**config.mk**
```make
export PLATFORM = ihp-sg13g2
export DESIGN_NAME = vga_timing_gen_flat
export DESIGN_NICKNAME = d
export VERILOG_FILES = /design/src/rtl/vga_timing_gen_if.sv /design/src/rtl/vga_timing_gen.sv /design/src/flat_wrapper.sv
export SDC_FILE = /design/constraint.sdc
export NUM_CORES = 1
export LEC_CHECK = 0
export BUFFER_PORTS_ARGS = -buffer_cell sg13g2_buf_2
export CAP_MARGIN = 20
export CORE_UTILIZATION = 56
export CTS_CLUSTER_SIZE = 6
export DETAILED_ROUTE_END_ITERATION = 6
export PLACE_DENSITY = 0.8
export SLEW_MARGIN = 10
export SYNTH_ARGS = -nofsm -noshare
export SYNTH_HDL_FRONTEND = slang
export SYNTH_SLANG_ARGS = --single-unit
```
**constraint.sdc**
```tcl
create_clock -name clk -period 2.8 [get_ports clk]
set_clock_uncertainty 0.05 [all_clocks]
set_input_delay 0 -clock clk [delete_from_list [all_inputs] [get_ports clk]]
set_output_delay 0 -clock clk [all_outputs]
set_load 0.02 [all_outputs]
```
**src/rtl/vga_timing_gen_if.sv**
```systemverilog
// Raster timing bundle from vga_timing_gen to the pixel pipeline.
// The master drives the bundle and the slave samples it.
interface vga_timing_gen_if;
  logic       hsync;
  logic       vsync;
  logic       video_on;
  logic [9:0] pixel_x;
  logic [9:0] pixel_y;
  logic       line_start;
  logic       frame_start;
  logic       running;

  modport master (
    output hsync, vsync, video_on, pixel_x, pixel_y, line_start, frame_start, running
  );
  modport slave (
    input  hsync, vsync, video_on, pixel_x, pixel_y, line_start, frame_start, running
  );
endinterface

```
**src/rtl/vga_timing_gen.sv**
```systemverilog
// VGA raster timing generator. It waits for a synchronized and settled PLL lock,
// then produces registered sync, active-video, coordinate and strobe outputs.
module vga_timing_gen #(
  parameter int H_ACTIVE      = 640,
  parameter int H_FP          = 16,
  parameter int H_SYNC        = 96,
  parameter int H_BP          = 48,
  parameter int V_ACTIVE      = 480,
  parameter int V_FP          = 10,
  parameter int V_SYNC        = 2,
  parameter int V_BP          = 33,
  parameter bit HSYNC_POL     = 1'b0,
  parameter bit VSYNC_POL     = 1'b0,
  parameter int SETTLE_CYCLES = 1024
) (
  input  logic             clk,
  input  logic             reset,
  input  logic             pll_locked,
  vga_timing_gen_if.master vga
);

  localparam int H_TOTAL = H_ACTIVE + H_FP + H_SYNC + H_BP;
  localparam int V_TOTAL = V_ACTIVE + V_FP + V_SYNC + V_BP;
  localparam int SW      = (SETTLE_CYCLES > 1) ? $clog2(SETTLE_CYCLES) : 1;

  localparam logic [9:0]  H_LAST   = 10'(H_TOTAL - 1);
  localparam logic [9:0]  V_LAST   = 10'(V_TOTAL - 1);
  localparam logic [10:0] H_ACT    = 11'(H_ACTIVE);
  localparam logic [10:0] V_ACT    = 11'(V_ACTIVE);
  localparam logic [10:0] HS_BEG   = 11'(H_ACTIVE + H_FP);
  localparam logic [10:0] HS_END   = 11'(H_ACTIVE + H_FP + H_SYNC);
  localparam logic [10:0] VS_BEG   = 11'(V_ACTIVE + V_FP);
  localparam logic [10:0] VS_END   = 11'(V_ACTIVE + V_FP + V_SYNC);
  localparam logic [SW-1:0] SETTLE_LAST = SW'(SETTLE_CYCLES - 1);

  if (H_TOTAL > 1024 || V_TOTAL > 1024) begin : g_total_check
    $error("vga_timing_gen: H_TOTAL and V_TOTAL must not exceed 1024");
  end
  if (SETTLE_CYCLES < 1) begin : g_settle_check
    $error("vga_timing_gen: SETTLE_CYCLES must be at least 1");
  end

  typedef enum logic [1:0] {WAIT_LOCK, SETTLE, RUN} state_t;

  state_t          state, state_nxt;
  logic   [SW-1:0] settle_cnt, settle_nxt;
  logic   [9:0]    h_nxt, v_nxt;
  logic            rst_q;
  logic   [1:0]    lock_sync;
  logic            lock_s;
  logic            run_nxt;

  // Reset asserts immediately but releases on a clock edge, so no flop below
  // ever sees a reset deassertion that is asynchronous to clk.
  always_ff @(posedge clk or posedge reset) begin
    if (reset) rst_q <= 1'b1;
    else       rst_q <= 1'b0;
  end

  // NOTE: clocked state uses <= so every flop samples pre-edge values; blocking
  // assignments here would make the synchronizer collapse into one stage.
  always_ff @(posedge clk or posedge rst_q) begin
    if (rst_q) lock_sync <= 2'b00;
    else       lock_sync <= {lock_sync[0], pll_locked};
  end
  assign lock_s = lock_sync[1];

  always_ff @(posedge clk or posedge rst_q) begin
    if (rst_q) begin
      state      <= WAIT_LOCK;
      settle_cnt <= '0;
    end else begin
      state      <= state_nxt;
      settle_cnt <= settle_nxt;
    end
  end

  // NOTE: every output of this block gets a default first, so no path leaves a
  // value unassigned and no latch is inferred. Idle counters default to zero.
  always_comb begin
    state_nxt  = state;
    settle_nxt = '0;
    h_nxt      = '0;
    v_nxt      = '0;
    unique case (state)
      WAIT_LOCK: if (lock_s) state_nxt = SETTLE;
      SETTLE: begin
        if (!lock_s)                       state_nxt  = WAIT_LOCK;
        else if (settle_cnt == SETTLE_LAST) state_nxt = RUN;
        else                               settle_nxt = settle_cnt + 1'b1;
      end
      RUN: begin
        if (!lock_s) begin
          state_nxt = WAIT_LOCK;
        end else if (vga.pixel_x == H_LAST) begin
          v_nxt = (vga.pixel_y == V_LAST) ? '0 : vga.pixel_y + 1'b1;
        end else begin
          h_nxt = vga.pixel_x + 1'b1;
          v_nxt = vga.pixel_y;
        end
      end
      default: state_nxt = WAIT_LOCK;
    endcase
  end

  assign run_nxt = (state_nxt == RUN);

  // Outputs decode the counter values being loaded, keeping them aligned with pixel_x/pixel_y.
  // NOTE: only control/datapath flops here, no memories, so all take the async reset.
  always_ff @(posedge clk or posedge rst_q) begin
    if (rst_q) begin
      vga.pixel_x     <= '0;
      vga.pixel_y     <= '0;
      vga.hsync       <= ~HSYNC_POL;
      vga.vsync       <= ~VSYNC_POL;
      vga.video_on    <= 1'b0;
      vga.line_start  <= 1'b0;
      vga.frame_start <= 1'b0;
      vga.running     <= 1'b0;
    end else begin
      vga.pixel_x     <= h_nxt;
      vga.pixel_y     <= v_nxt;
      vga.hsync       <= (run_nxt && {1'b0, h_nxt} >= HS_BEG && {1'b0, h_nxt} < HS_END)
                         ? HSYNC_POL : ~HSYNC_POL;
      vga.vsync       <= (run_nxt && {1'b0, v_nxt} >= VS_BEG && {1'b0, v_nxt} < VS_END)
                         ? VSYNC_POL : ~VSYNC_POL;
      vga.video_on    <= run_nxt && ({1'b0, h_nxt} < H_ACT) && ({1'b0, v_nxt} < V_ACT);
      vga.line_start  <= run_nxt && (h_nxt == '0);
      vga.frame_start <= run_nxt && (h_nxt == '0) && (v_nxt == '0);
      vga.running     <= run_nxt;
    end
  end

endmodule

```
**src/flat_wrapper.sv**
```systemverilog
// flat-port wrapper written by rule: the top's interface ports become plain ports
module vga_timing_gen_flat 
#(
  parameter int H_ACTIVE      = 640,
  parameter int H_FP          = 16,
  parameter int H_SYNC        = 96,
  parameter int H_BP          = 48,
  parameter int V_ACTIVE      = 480,
  parameter int V_FP          = 10,
  parameter int V_SYNC        = 2,
  parameter int V_BP          = 33,
  parameter bit HSYNC_POL     = 1'b0,
  parameter bit VSYNC_POL     = 1'b0,
  parameter int SETTLE_CYCLES = 1024
)
  (clk, reset, pll_locked, vga_hsync, vga_vsync, vga_video_on, vga_pixel_x, vga_pixel_y, vga_line_start, vga_frame_start, vga_running);
  vga_timing_gen_if vga_i ();
  input  logic clk;
  input  logic reset;
  input  logic pll_locked;
  output wire logic [$bits(vga_i.hsync)-1:0] vga_hsync;
  output wire logic [$bits(vga_i.vsync)-1:0] vga_vsync;
  output wire logic [$bits(vga_i.video_on)-1:0] vga_video_on;
  output wire logic [$bits(vga_i.pixel_x)-1:0] vga_pixel_x;
  output wire logic [$bits(vga_i.pixel_y)-1:0] vga_pixel_y;
  output wire logic [$bits(vga_i.line_start)-1:0] vga_line_start;
  output wire logic [$bits(vga_i.frame_start)-1:0] vga_frame_start;
  output wire logic [$bits(vga_i.running)-1:0] vga_running;
  assign vga_hsync = vga_i.hsync;
  assign vga_vsync = vga_i.vsync;
  assign vga_video_on = vga_i.video_on;
  assign vga_pixel_x = vga_i.pixel_x;
  assign vga_pixel_y = vga_i.pixel_y;
  assign vga_line_start = vga_i.line_start;
  assign vga_frame_start = vga_i.frame_start;
  assign vga_running = vga_i.running;
  vga_timing_gen #(.H_ACTIVE(H_ACTIVE), .H_FP(H_FP), .H_SYNC(H_SYNC), .H_BP(H_BP), .V_ACTIVE(V_ACTIVE), .V_FP(V_FP), .V_SYNC(V_SYNC), .V_BP(V_BP), .HSYNC_POL(HSYNC_POL), .VSYNC_POL(VSYNC_POL), .SETTLE_CYCLES(SETTLE_CYCLES)) u_core (.clk(clk), .reset(reset), .pll_locked(pll_locked), .vga(vga_i));
endmodule
```
==> After elaboration in Yosys (flattened, before gate mapping) <==
Index checks and enable logic that the tools add are counted.
{ "totals": {"in_bits": 3, "output_inout_bits": 26, "latchBits": 0, "ram_bits": 0, "reg_bits": 41, "elab_cells": 55, "memories": 0, "romBits": 0} }
{ "op_classes": {"order_cmp": 6, "n_mux": 17, "multipliers": 0, "n_addsub": 3, "div": 0, "bitwise": 0, "n_reduce_logical": 11, "n_shift": 0, "eq_ne": 6} }
{ "ops": {"columns": ["operator", "count"], "rows": [
  ["$mux W10", 10],
  ["$add A10 B1 Y10 const B", 3],
  ["$eq A10 B10 Y1 const B", 3],
  ["$logic_not A10 Y1", 2],
  ["$lt A10 B10 Y1 const B", 2],
  ["$lt A10 B9 Y1 const B", 2],
  ["$ge A10 B10 Y1 const B", 1],
  ["$ge A10 B9 Y1 const B", 1],
  ["$logic_and A1 B1 Y1", 8],
  ["$mux W2", 4],
  ["$pmux W2 S3", 1],
  ["$eq A2 B2 Y1 const B", 2],
  ["$eq A2 B1 Y1 const B", 1],
  ["$logic_not A2 Y1", 1],
  ["$mux W1", 2]
]} }

==> Longest topological paths before layout <==
Gate-level depths: netlist (run 1).
{ "depth": {"ltp_word": 9, "mapped_depth": 8, "depth_no_buf": 6} }

==> Least setup slack after synthesis (run 1) <==
Ideal clock, no wire load.
{ "synth_path": {"path_type": "register to register", "startpoint": "register u_core.vga.pixel_x[0] (netlist name)", "endpoint": "register u_core.vga.vsync (netlist name)", "required_ns": 2.630, "path_slack_ns": 1.272, "path_buffers": 2, "arrival_ns": 1.358, "setup_ns": 0.120, "synth_period_minus_slack_ns": 1.528, "stages_incl_launch_ff": 9, "path_cell_list": "dfrbpq_1 -> and4_1 -> buf_8 -> and4_1 -> buf_4 -> nand4_1 -> xnor2_1 -> nor3_1 -> and4_1"} }
{ "synth_between": {"elab_chain_cells": 8, "word_cells_on_any_way": 9, "classes_between": "2 x order compare; 1 x eq/ne; 4 x mux; 2 x reduce/logical"} }
{ "synth_rtl": {"columns": ["item", "line", "text"], "rows": [
  ["$eq A10 B10 Y1 (*)", "vga_timing_gen.sv:95", "end else if (vga.pixel_x == H_LAST) begin"],
  ["$mux W10 (*)", "vga_timing_gen.sv:95", null],
  ["$mux W10 (*)", "vga_timing_gen.sv:93", "if (!lock_s) begin"],
  ["$mux W10 (*)", "vga_timing_gen.sv:85", "unique case (state)"],
  ["$ge A10 B9 Y1", "vga_timing_gen.sv:125", "vga.vsync <= (run_nxt && {1'b0, v_nxt} >= VS_BEG && {1'b0, v_nxt} < VS_END)"],
  ["$logic_and A1 B1 Y1", "vga_timing_gen.sv:125", null],
  ["$logic_and A1 B1 Y1 (*)", "vga_timing_gen.sv:125", null],
  ["$mux W1 (*)", "vga_timing_gen.sv:126", "? VSYNC_POL : ~VSYNC_POL;"]
]} }
Mark *: on every way between the ends. The rest lies on a longest branch, timed or not.

==> Final worst setup path (run 1) <==
{ "layout_path": {"startpoint": "register u_core.vga.pixel_x[0] (netlist name)", "endpoint": "register u_core.vga.vsync (netlist name)"} }
{ "layout_between": {"elab_chain_cells": 8, "word_cells_on_any_way": 9, "classes_between": "2 x order compare; 1 x eq/ne; 4 x mux; 2 x reduce/logical"} }
{ "layout_rtl": {"columns": ["item", "line"], "rows": [
  ["$eq A10 B10 Y1 (*)", "vga_timing_gen.sv:95"],
  ["$mux W10 (*)", "vga_timing_gen.sv:95"],
  ["$mux W10 (*)", "vga_timing_gen.sv:93"],
  ["$mux W10 (*)", "vga_timing_gen.sv:85"],
  ["$ge A10 B9 Y1", "vga_timing_gen.sv:125"],
  ["$logic_and A1 B1 Y1", "vga_timing_gen.sv:125"],
  ["$logic_and A1 B1 Y1 (*)", "vga_timing_gen.sv:125"],
  ["$mux W1 (*)", "vga_timing_gen.sv:126"]
]} }
Marked as above.

==> results of run 1 <==
[stage by stage]
step                total power, uW  hold WS [ns]  cells  area (um^2)
floorplan                       792       -0.0178    200         3560
global placement                797        0.0410    233         3810
detailed placement              797        0.0430    233         3810
CTS                            1030         0.149    244         3970
global route                   1060         0.151    244         3970
finish                         1030         0.148    244         3970
[what timing repair did]
action                    in CTS  in global routing
resized for setup              0                  0
hold buffers                   2                  0
hold endpoints to repair       2                  0
[sequential cells by signal, summed over array words and instances, names as in the netlist]
signal,count
u_core.lock_sync,2
u_core.rst_q,1
u_core.settle_cnt,10
u_core.state,1
u_core.vga.frame_start,1
u_core.vga.hsync,1
u_core.vga.line_start,1
u_core.vga.pixel_x,10
u_core.vga.pixel_y,10
u_core.vga.running,1
u_core.vga.video_on,1
u_core.vga.vsync,1
[worst max-delay path, stage by stage, from the launching register on]
cell and delay [ns]:
dfrbpq_1 0.24, and4_1 0.21, buf_1 0.17, and4_1 0.27
nand4_1 0.18, xnor2_1 0.15, nor3_1 0.14, and4_1 0.18
[synth_stat cells]
cell type / count / area (um^2)
a21o_1: 1 / 12.7
a21oi_1: 4 / 36.3
a21oi_2: 1 / 14.5
a221oi_1: 1 / 14.5
and2_1: 5 / 45.4
and3_1: 3 / 38.1
and4_1: 5 / 72.6
buf_1: 1 / 7.26
buf_2: 1 / 9.07
buf_4: 3 / 43.5
buf_8: 1 / 23.6
dfrbpq_1: 40 / 1960
inv_1: 13 / 70.8
nand2_1: 12 / 87.1
nand2b_1: 1 / 9.07
nand3_1: 7 / 63.5
nand3b_1: 3 / 38.1
nand4_1: 14 / 152
nor2_1: 31 / 225
nor2b_1: 3 / 27.2
nor3_1: 7 / 63.5
nor3_2: 2 / 32.7
nor4_1: 1 / 10.9
o21ai_1: 10 / 90.7
or2_1: 3 / 27.2
or3_1: 1 / 12.7
or4_1: 1 / 14.5
tiehi: 1 / 7.26
xnor2_1: 9 / 131
xor2_1: 15 / 218
[how the worst min path moves through the flow]
stage / startpoint / endpoint / slack (ns) / cells past startpoint
6_report: u_core.lock_sync[0]$_DFF_PP0_ / u_core.lock_sync[1]$_DFF_PP0_ / 0.15 / 0
5_1_grt: u_core.lock_sync[0]$_DFF_PP0_ / u_core.lock_sync[1]$_DFF_PP0_ / 0.15 / 0
4_1_cts: u_core.lock_sync[0]$_DFF_PP0_ / u_core.lock_sync[1]$_DFF_PP0_ / 0.15 / 0
3_5_place_dp: pll_locked / u_core.lock_sync[0]$_DFF_PP0_ / 0.04 / 1
3_3_place_gp: pll_locked / u_core.lock_sync[0]$_DFF_PP0_ / 0.04 / 1
2_1_floorplan: pll_locked / u_core.lock_sync[0]$_DFF_PP0_ / -0.02 / 0
[power groups by stage]
stage / clock network [uW] / registers, uW / logic, uW
global route: 270 / 775 / 15.6
global placement: 0 / 785 / 12.1
detailed placement: 0 / 785 / 12.4
CTS: 245 / 775 / 14.1
floorplan: 0 / 789 / 2.95
finish: 239 / 775 / 13.9
[routing by layer]
layer | vias to the layer above | part of all wire (%) | routed length (um)
Metal1 | 798 | - | -
Metal2 | 667 | 56 | 3150
Metal3 | 32 | 42 | 2360
Metal4 | 0 | 2.8 | 157
Metal5 | - | 0 | 0
[area by class of cell]
type / instances / area, um^2 / share of cell area [%]
inverters: 13 / 70.8 / 1.78
repair buffers: 41 / 367 / 9.23
flip-flops and latches: 40 / 1960 / 49.3
tie cells: 1 / 7.26 / 0.183
clock buffers: 9 / 131 / 3.29
multi-input cells: 140 / 1440 / 36.2
[cells by family (layout without fill, tap and decap cells)]
group           Yosys count  in the layout  synth area share [%]
buf+inv                  19             63                  4.33
flops                    40             40                  55.1
simple gates             99             99                  25.9
compound gates           17             17                  4.74
xor+xnor                 24             24                  9.79
other cells               1              1                 0.204
==> qor.txt, run 1 <==
outcome: completed
critical path arrival: 1.77 ns
IO Count: 29
DR vias: 1497
critical path required time: 2.86 ns
FP Rows: 20
CP Class: flip-flop to flip-flop
fin crit period: 1.71 ns
number of global-route vias before repair: 1594
Global Route Metal4 Usage: 0.0737%
period utilisation layout: 61.1%
Worst Max-Slew Pin Slew: 0.360 ns
Seq cells post-synth: 40
most frequent cells in the layout: dfrbpq_1 (40), nor2_1 (31), buf_2 (28)
Total GRT Usage: 6.75%
CTS tree: built
Finished Core Util: 66.3%
GRT Metal3 Usage: 9.82%
Routed WL per cell: 23.3 um
postcts setup bufs: 0
# Taps: 0
Worst-path clk slew: 0.04 ns
die width: 115 um
GR peak layer: Metal2
ANT nets after route: 0
Initial DRT Pass Iterations: 4
DP Worst Slack: 1.11 ns
Worst setup startpoint: u_core.vga.pixel_x[0]$_DFF_PP0_
core area: 5990 um^2
final setup margin: 1.09 ns
R2R Path End: u_core.vga.vsync$_DFF_PP1_
initial core utilization: 59.4%
R2R Setup Slk: 1.09 ns
syn nets: 203
crit path max fanout: 8
post-synthesis cell type count: 30
HP Class: flip-flop to flip-flop
setup violators final: 0
Mean Syn Cell Area: 17.8 um^2
depth of the CTS H-tree: 3
Reg power frac: 75.4%
type of origin of the critical path: flip-flop
synthesized cell area: 3560 um^2
Vias/cell: 6.14
RSZ-0062 raised after global routing: false
Post-Route Setup TNS: 0 ns
clock power share: 23.2%
aggregate routed wire length: 5.67 mm
worst reg2reg path depth: 7
max-fanout violation count: 0
fin nets: 249
sequential-to-total area share from yosys stat: 55.1%
internal power: 896 uW
layout cell share with drive strength beyond 1: 16.4%
Logic pwr share: 1.4%
sw frac: 12.9%
CTS sink cnt: 40
final hold violation count: 0
total gr overflow: 0
DR iter-0 viols: 66
GRT Metal2 Usage: 18.1%
Residual DRC: 0
Die H: 115 um
worst skew pair latency: 0.23 ns
Critical R2R Launch: u_core.vga.pixel_x[0]$_DFF_PP0_
Mapped Cells: 200
CTS Buf Count: 9
Ant. Diodes: 0
Net Sw Power: 133 uW
Area growth syn-to-layout: 11.6%
Worst Setup End Kind: flip-flop
first-pass GRT wire length: 9.55 mm
clk root buf: buf_4
relative slew slack: 85.6%
commonest non-fill, non-tap cell in the layout: dfrbpq_1
Cell Pwr Density: 259 nW/um^2
FMAX: 584 MHz
die area: 13200 um^2
# Max-Cap Violations: 0
VDD IR max: 3.29 mV
Pins Over Slew Limit: 0
DP HPWL: 4.33 mm
end point of the critical path: u_core.vga.vsync$_DFF_PP1_
antenna violations before repair: 0
yosys warns: 1
Lkg Pwr: 0.144 uW
final RePlAce weighted congestion: 0.492
largest net degree at the start of global routing: 9
PortBufs: 28
CTS max path bufs: 2
FILL cells: 295
Note: power is estimated with default switching activity, not from simulation.
==> inputs of run 2 (changes only) <==
==> constraint.sdc (replaced) <==
create_clock -name clk -period 1.77 [get_ports clk]
set_clock_uncertainty 0.05 [all_clocks]
set_input_delay 0 -clock clk [delete_from_list [all_inputs] [get_ports clk]]
set_output_delay 0 -clock clk [all_outputs]
set_load 0.02 [all_outputs]
==> run 2 against run 1 <==
  * Via count grew 1.1%
  * Routed wire length shrank 0.56%
  * Design area grew 0.18%
  * Utilization grew 0.12 points
  * Largest cell class unchanged
  * Highest routed layer unchanged
==> qor.txt, run 2 (synthesized netlist as in run 1, its figures left out) <==
outcome: completed
critical path arrival: 1.64 ns (-0.13 ns)
CTS tree: built
Post-Route Setup TNS: 0 ns (unchanged)
VDD IR max: 2.42 mV (-26%)
PortBufs: 28 (unchanged)
clk root buf: buf_4
CP max stage cell: and4_1
Area growth syn-to-layout: 11.8%
max-fanout violation count: 0 (unchanged)
HP Class: flip-flop to flip-flop
critical path required time: 1.83 ns (-1.03 ns)
relative slew slack: 88.4% (+2.8 points)
depth of the CTS H-tree: 3 (unchanged)
Final Power: 1620 uW (+58%)
final RePlAce weighted congestion: 0.493 (+0.22%)
GRT Metal2 Usage: 16.4% (-1.8 points)
ANT nets after route: 0 (unchanged)
Die H: 115 um (unchanged)
Routed WL per cell: 23.0 um (-0.97%)
die area: 13200 um^2 (unchanged)
Global Route Metal4 Usage: 0% (-0.074 points)
type of origin of the critical path: flip-flop
DP HPWL: 4.30 mm (-0.70%)
IO Count: 29 (unchanged)
commonest non-fill, non-tap cell in the layout: dfrbpq_1
initial core utilization: 59.4% (unchanged)
DR iter-0 viols: 60 (-9.1%)
fin nets: 250 (+0.40%)
CTS Buf Count: 9 (unchanged)
number of global-route vias before repair: 1493 (-6.3%)
Initial DRT Pass Iterations: 4 (unchanged)
Pins Over Slew Limit: 0 (unchanged)
Vias/cell: 6.18 (+0.66%)
Lkg Pwr: 0.141 uW (-2.1%)
max incr delay on CP: 0.26 ns (about the same)
first-pass GRT wire length: 8.93 mm (-6.5%)
Worst Setup End Kind: flip-flop
core area: 5990 um^2 (unchanged)
# Max-Cap Violations: 0 (unchanged)
antenna violations before repair: 0 (unchanged)
FMAX: 635 MHz (+8.7%)
Worst-path clk slew: 0.04 ns (about the same)
worst skew pair latency: 0.23 ns (about the same)
RSZ-0062 raised after global routing: false
total gr overflow: 0 (unchanged)
FP Rows: 20 (unchanged)
Residual DRC: 0 (unchanged)
GRT Metal3 Usage: 9.88% (+0.056 points)
CTS max path bufs: 2 (unchanged)
CP bufs+invs: 1 (unchanged)
CP Cell Sequence: and4_1, buf_1, and4_1, and3_1, o21ai_1, nor3_2, and4_1
aggregate routed wire length: 5.64 mm (-0.56%)
layout cell share with drive strength beyond 1: 16.3% (-0.067 points)
most used cell, CP: and4_1
most frequent cells in the layout: dfrbpq_1 (40), nor2_1 (31), buf_2 (28)
Total GRT Usage: 6.37% (-0.38 points)
Ant. Diodes: 0 (unchanged)
largest net degree at the start of global routing: 9 (unchanged)
Top Family by Delay on Critical Path: simple AND/OR/NAND/NOR gates
period utilisation layout: 88.9% (+28 points)
crit path max fanout: 7 (-1)
fin crit period: 1.57 ns (-0.137 ns)
biggest registers after layout: u_core.settle_cnt (10), u_core.vga.pixel_x (10), u_core.vga.pixel_y (10)
setup violators final: 0 (unchanged)
# Taps: 0 (unchanged)
final hold violation count: 0 (unchanged)
CTS sink cnt: 40 (unchanged)
DR vias: 1513 (+1.1%)
Cell Pwr Density: 408 nW/um^2 (+57%)
CP Class: flip-flop to flip-flop
Worst Max-Slew Pin Slew: 0.290 ns (-0.0702 ns)
die width: 115 um (unchanged)
GR peak layer: Metal2
==> run 2: what timing repair did <==
action / 4_1_cts / 5_1_grt
endpoints found under the setup margin: 0 / 0
endpoints found under the hold margin: 2 / 0
setup buffers: 0 / 0
gates resized for setup: 0 / 0
hold buffers: 2 / 0
==> run 2: layer usage <==
layer   share of wire [%]  routed length [um]
Metal5                  0                   0
Metal4                1.5                  86
Metal3                 43                2450
Metal2                 55                3100
==> run 2: final timing paths <==
kind | startpoint | to | slack (ns) | depth (start not counted)
min in group asynchronous | reset | u_core.rst_q$_DFF_PP1_ | 0.29 | 3
max in group asynchronous | u_core.rst_q$_DFF_PP1_ | u_core.vga.pixel_x[8]$_DFF_PP0_ | 0.87 | 2
hold / removal | u_core.lock_sync[0]$_DFF_PP0_ | u_core.lock_sync[1]$_DFF_PP0_ | 0.15 | 0
setup / recovery | u_core.vga.pixel_x[0]$_DFF_PP0_ | u_core.vga.frame_start$_DFF_PP0_ | 0.20 | 7
hold reg to reg | u_core.lock_sync[0]$_DFF_PP0_ | u_core.lock_sync[1]$_DFF_PP0_ | 0.15 | 0
setup reg to reg | u_core.vga.pixel_x[0]$_DFF_PP0_ | u_core.vga.frame_start$_DFF_PP0_ | 0.20 | 7
==> run 2: area by class of cell <==
cell class	instances	area (um^2)
Clock buffer	9	131
Fill cell	310	2010
Inverter	13	70.8
Multi-Input combinational cell	140	1440
Sequential cell	40	1960
Tie cell	1	7.26
Timing Repair Buffer	42	374
==> run 2: report_power, final <==
group | switching, uW | total (uW) | internal (uW)
Sequential | 3.81 | 1230 | 1220
Combinational | 14.2 | 22.3 | 8.06
Clock | 187 | 373 | 186
Total | 205 | 1620 | 1420
==> run 2: stage by stage <==
stage	instance area, um^2	hold WS (ns)	utilization [%]	instances	setup slack, ns
after floorplan	3560	-0.0178	-	200	0.242
after global placement	3820	0.0423	63.7	234	0.221
after detailed placement	3820	0.0431	63.7	234	0.213
after CTS	3980	0.151	66.5	245	0.200
after global routing	3980	0.157	66.5	245	0.0813
final	3980	0.149	66.5	245	0.196
==> inputs of run 3 (changes only) <==
--- a/config.mk
+++ b/config.mk
@@ -6,12 +6,13 @@
 export NUM_CORES = 1
 export LEC_CHECK = 0
 export BUFFER_PORTS_ARGS = -buffer_cell sg13g2_buf_2
-export CAP_MARGIN = 20
 export CORE_UTILIZATION = 56
 export CTS_CLUSTER_SIZE = 6
 export DETAILED_ROUTE_END_ITERATION = 6
 export PLACE_DENSITY = 0.8
+export SETUP_SLACK_MARGIN = 0.4
 export SLEW_MARGIN = 10
 export SYNTH_ARGS = -nofsm -noshare
 export SYNTH_HDL_FRONTEND = slang
 export SYNTH_SLANG_ARGS = --single-unit
+export TNS_END_PERCENT = 50
==> run 3 against run 2 <==
  * Cell count rose by 14%
  * Setup slack improved by 0.12 ns
  * Sequential share of layout area fell by 3.3 points
  * Clock power rose by 15%
==> qor.txt, run 3 (synthesized netlist as in run 1, its figures left out) <==
outcome: completed
die width: 115 um (unchanged)
fin crit period: 1.46 ns (-0.116 ns)
placed cell count: 233 (-0.43%)
max incr delay on CP: 0.23 ns (-0.03 ns)
PortBufs: 28 (unchanged)
number of global-route vias before repair: 1602 (+7.3%)
CP Cell Sequence: and4_2, nand4_1, buf_2, buf_2, nor3_2, xor2_1, o21ai_1, and4_1
CTS sink cnt: 40 (unchanged)
worst skew pair latency: 0.23 ns (about the same)
crit path max fanout: 4 (-3)
Die H: 115 um (unchanged)
CTS tree: built
aggregate routed wire length: 6.40 mm (+13%)
setup violators final: 0 (unchanged)
CTS max path bufs: 2 (unchanged)
Area growth syn-to-layout: 20.8%
GR peak layer: Metal2
DR vias: 1693 (+12%)
CTS Buf Count: 9 (unchanged)
Ant. Diodes: 0 (unchanged)
initial core utilization: 59.4% (unchanged)
Initial DRT Pass Iterations: 4 (unchanged)
depth of the CTS H-tree: 3 (unchanged)
CP Class: flip-flop to flip-flop
GRT Metal2 Usage: 18.5% (+2.1 points)
FMAX: 686 MHz (+8.0%)
largest net degree at the start of global routing: 9 (unchanged)
most frequent cells in the layout: buf_1 (41), dfrbpq_1 (32), buf_2 (31)
R2R Setup Slk: 0.31 ns (+0.12 ns)
biggest registers after layout: u_core.settle_cnt (10), u_core.vga.pixel_x (10), u_core.vga.pixel_y (10)
VDD IR max: 3.15 mV (+30%)
critical path arrival: 1.52 ns (-0.12 ns)
Worst Max-Slew Pin Slew: 0.222 ns (-0.0682 ns)
die area: 13200 um^2 (unchanged)
final RePlAce weighted congestion: 0.473 (-4.0%)
Residual DRC: 0 (unchanged)
IO Count: 29 (unchanged)
final hold violation count: 0 (unchanged)
relative slew slack: 91.2% (+2.7 points)
Post-Route Setup TNS: 0 ns (unchanged)
period utilisation layout: 82.4% (-6.6 points)
commonest non-fill, non-tap cell in the layout: buf_1
Finished Core Util: 71.8% (+5.3 points)
DP HPWL: 4.32 mm (+0.42%)
Vias/cell: 6.07 (-1.7%)
RSZ-0062 raised after global routing: true
Total GRT Usage: 6.96% (+0.59 points)
# Max-Cap Violations: 0 (unchanged)
antenna violations before repair: 0 (unchanged)
first-pass GRT wire length: 9.89 mm (+11%)
Global Route Metal4 Usage: 0% (unchanged)
# Taps: 0 (unchanged)
Top Family by Delay on Critical Path: simple AND/OR/NAND/NOR gates
CP max stage cell: and4_2
Worst Setup End Kind: flip-flop
critical path required time: 1.83 ns (about the same)
Pins Over Slew Limit: 0 (unchanged)
clk root buf: buf_4
Cell Pwr Density: 391 nW/um^2 (-4.1%)
CP bufs+invs: 2 (+1)
FILL cells: 266 (-14%)
FP Rows: 20 (unchanged)
most used cell, CP: buf_2
HP Class: flip-flop to flip-flop
type of origin of the critical path: flip-flop
Routed WL per cell: 22.9 um (-0.39%)
DR iter-0 viols: 132 (+120%)
GRT Metal3 Usage: 10.4% (+0.48 points)
core area: 5990 um^2 (unchanged)
layout cell share with drive strength beyond 1: 21.9% (+5.5 points)
max-fanout violation count: 0 (unchanged)
Final Non-Filler Cells: 279 (+14%)
fin nets: 278 (+11%)
ANT nets after route: 0 (unchanged)
Lkg Pwr: 0.132 uW (-6.9%)
Worst-path clk slew: 0.04 ns (about the same)
hold slack: 0.149 ns (-0.000444 ns)
total gr overflow: 0 (unchanged)
## run 3: final timing paths
path / start / to / cells after the start
worst min-delay path: u_core.lock_sync[0]$_DFF_PP0_ / u_core.lock_sync[1]$_DFF_PP0_ / 0
worst min register to register: u_core.lock_sync[0]$_DFF_PP0_ / u_core.lock_sync[1]$_DFF_PP0_ / 0
worst max-delay path: u_core.vga.pixel_x[3]$_DFF_PP0_ / u_core.vga.vsync$_DFF_PP1_ / 8
worst max register to register: u_core.vga.pixel_x[3]$_DFF_PP0_ / u_core.vga.vsync$_DFF_PP1_ / 8
min in group asynchronous: reset / u_core.rst_q$_DFF_PP1_ / 3
max in group asynchronous: u_core.rst_q$_DFF_PP1_ / u_core.vga.running$_DFF_PP0_ / 2
## run 3: where the power goes
part / total [uW] / internal [uW] / switching (uW)
combinational: 22.0 / 7.74 / 14.2
clock: 430 / 224 / 206
sequential: 1230 / 1220 / 3.98
## run 3: metrics by stage
step | setup slack [ns] | power, uW | area (um^2)
after floorplan | 0.334 | 1250 | 3590
after global placement | 0.312 | 1260 | 3830
after detailed placement | 0.282 | 1260 | 3830
after CTS | 0.401 | 1690 | 4160
after global routing | 0.189 | 1720 | 4300
final | 0.312 | 1680 | 4300
## run 3: final cells by class
cell class,count,area [um^2],area share (%)
inverter,13,70.8,1.65
clock buffer,15,174,4.05
timing repair buffer,70,606,14.1
sequential,40,1970,45.9
multi-input combinational,140,1460,34.1
tie,1,7.26,0.169
## run 3: metal layers
metal,up-vias,routed length (um)
Metal4,0,356
Metal2,768,3360
Metal1,860,-
Metal3,65,2680
Metal5,-,0
## run 3: timing repair
| item | in CTS | in global routing |
|---|---|---|
| pin swaps | 8 | 9 |
| endpoints found under the setup margin | 5 | 10 |
| setup buffers | 13 | 16 |
| cloned | 0 | 0 |
| endpoints found under the hold margin | 2 | 0 |
| resized for setup | 6 | 7 |
| hold buffers | 2 | 0 |
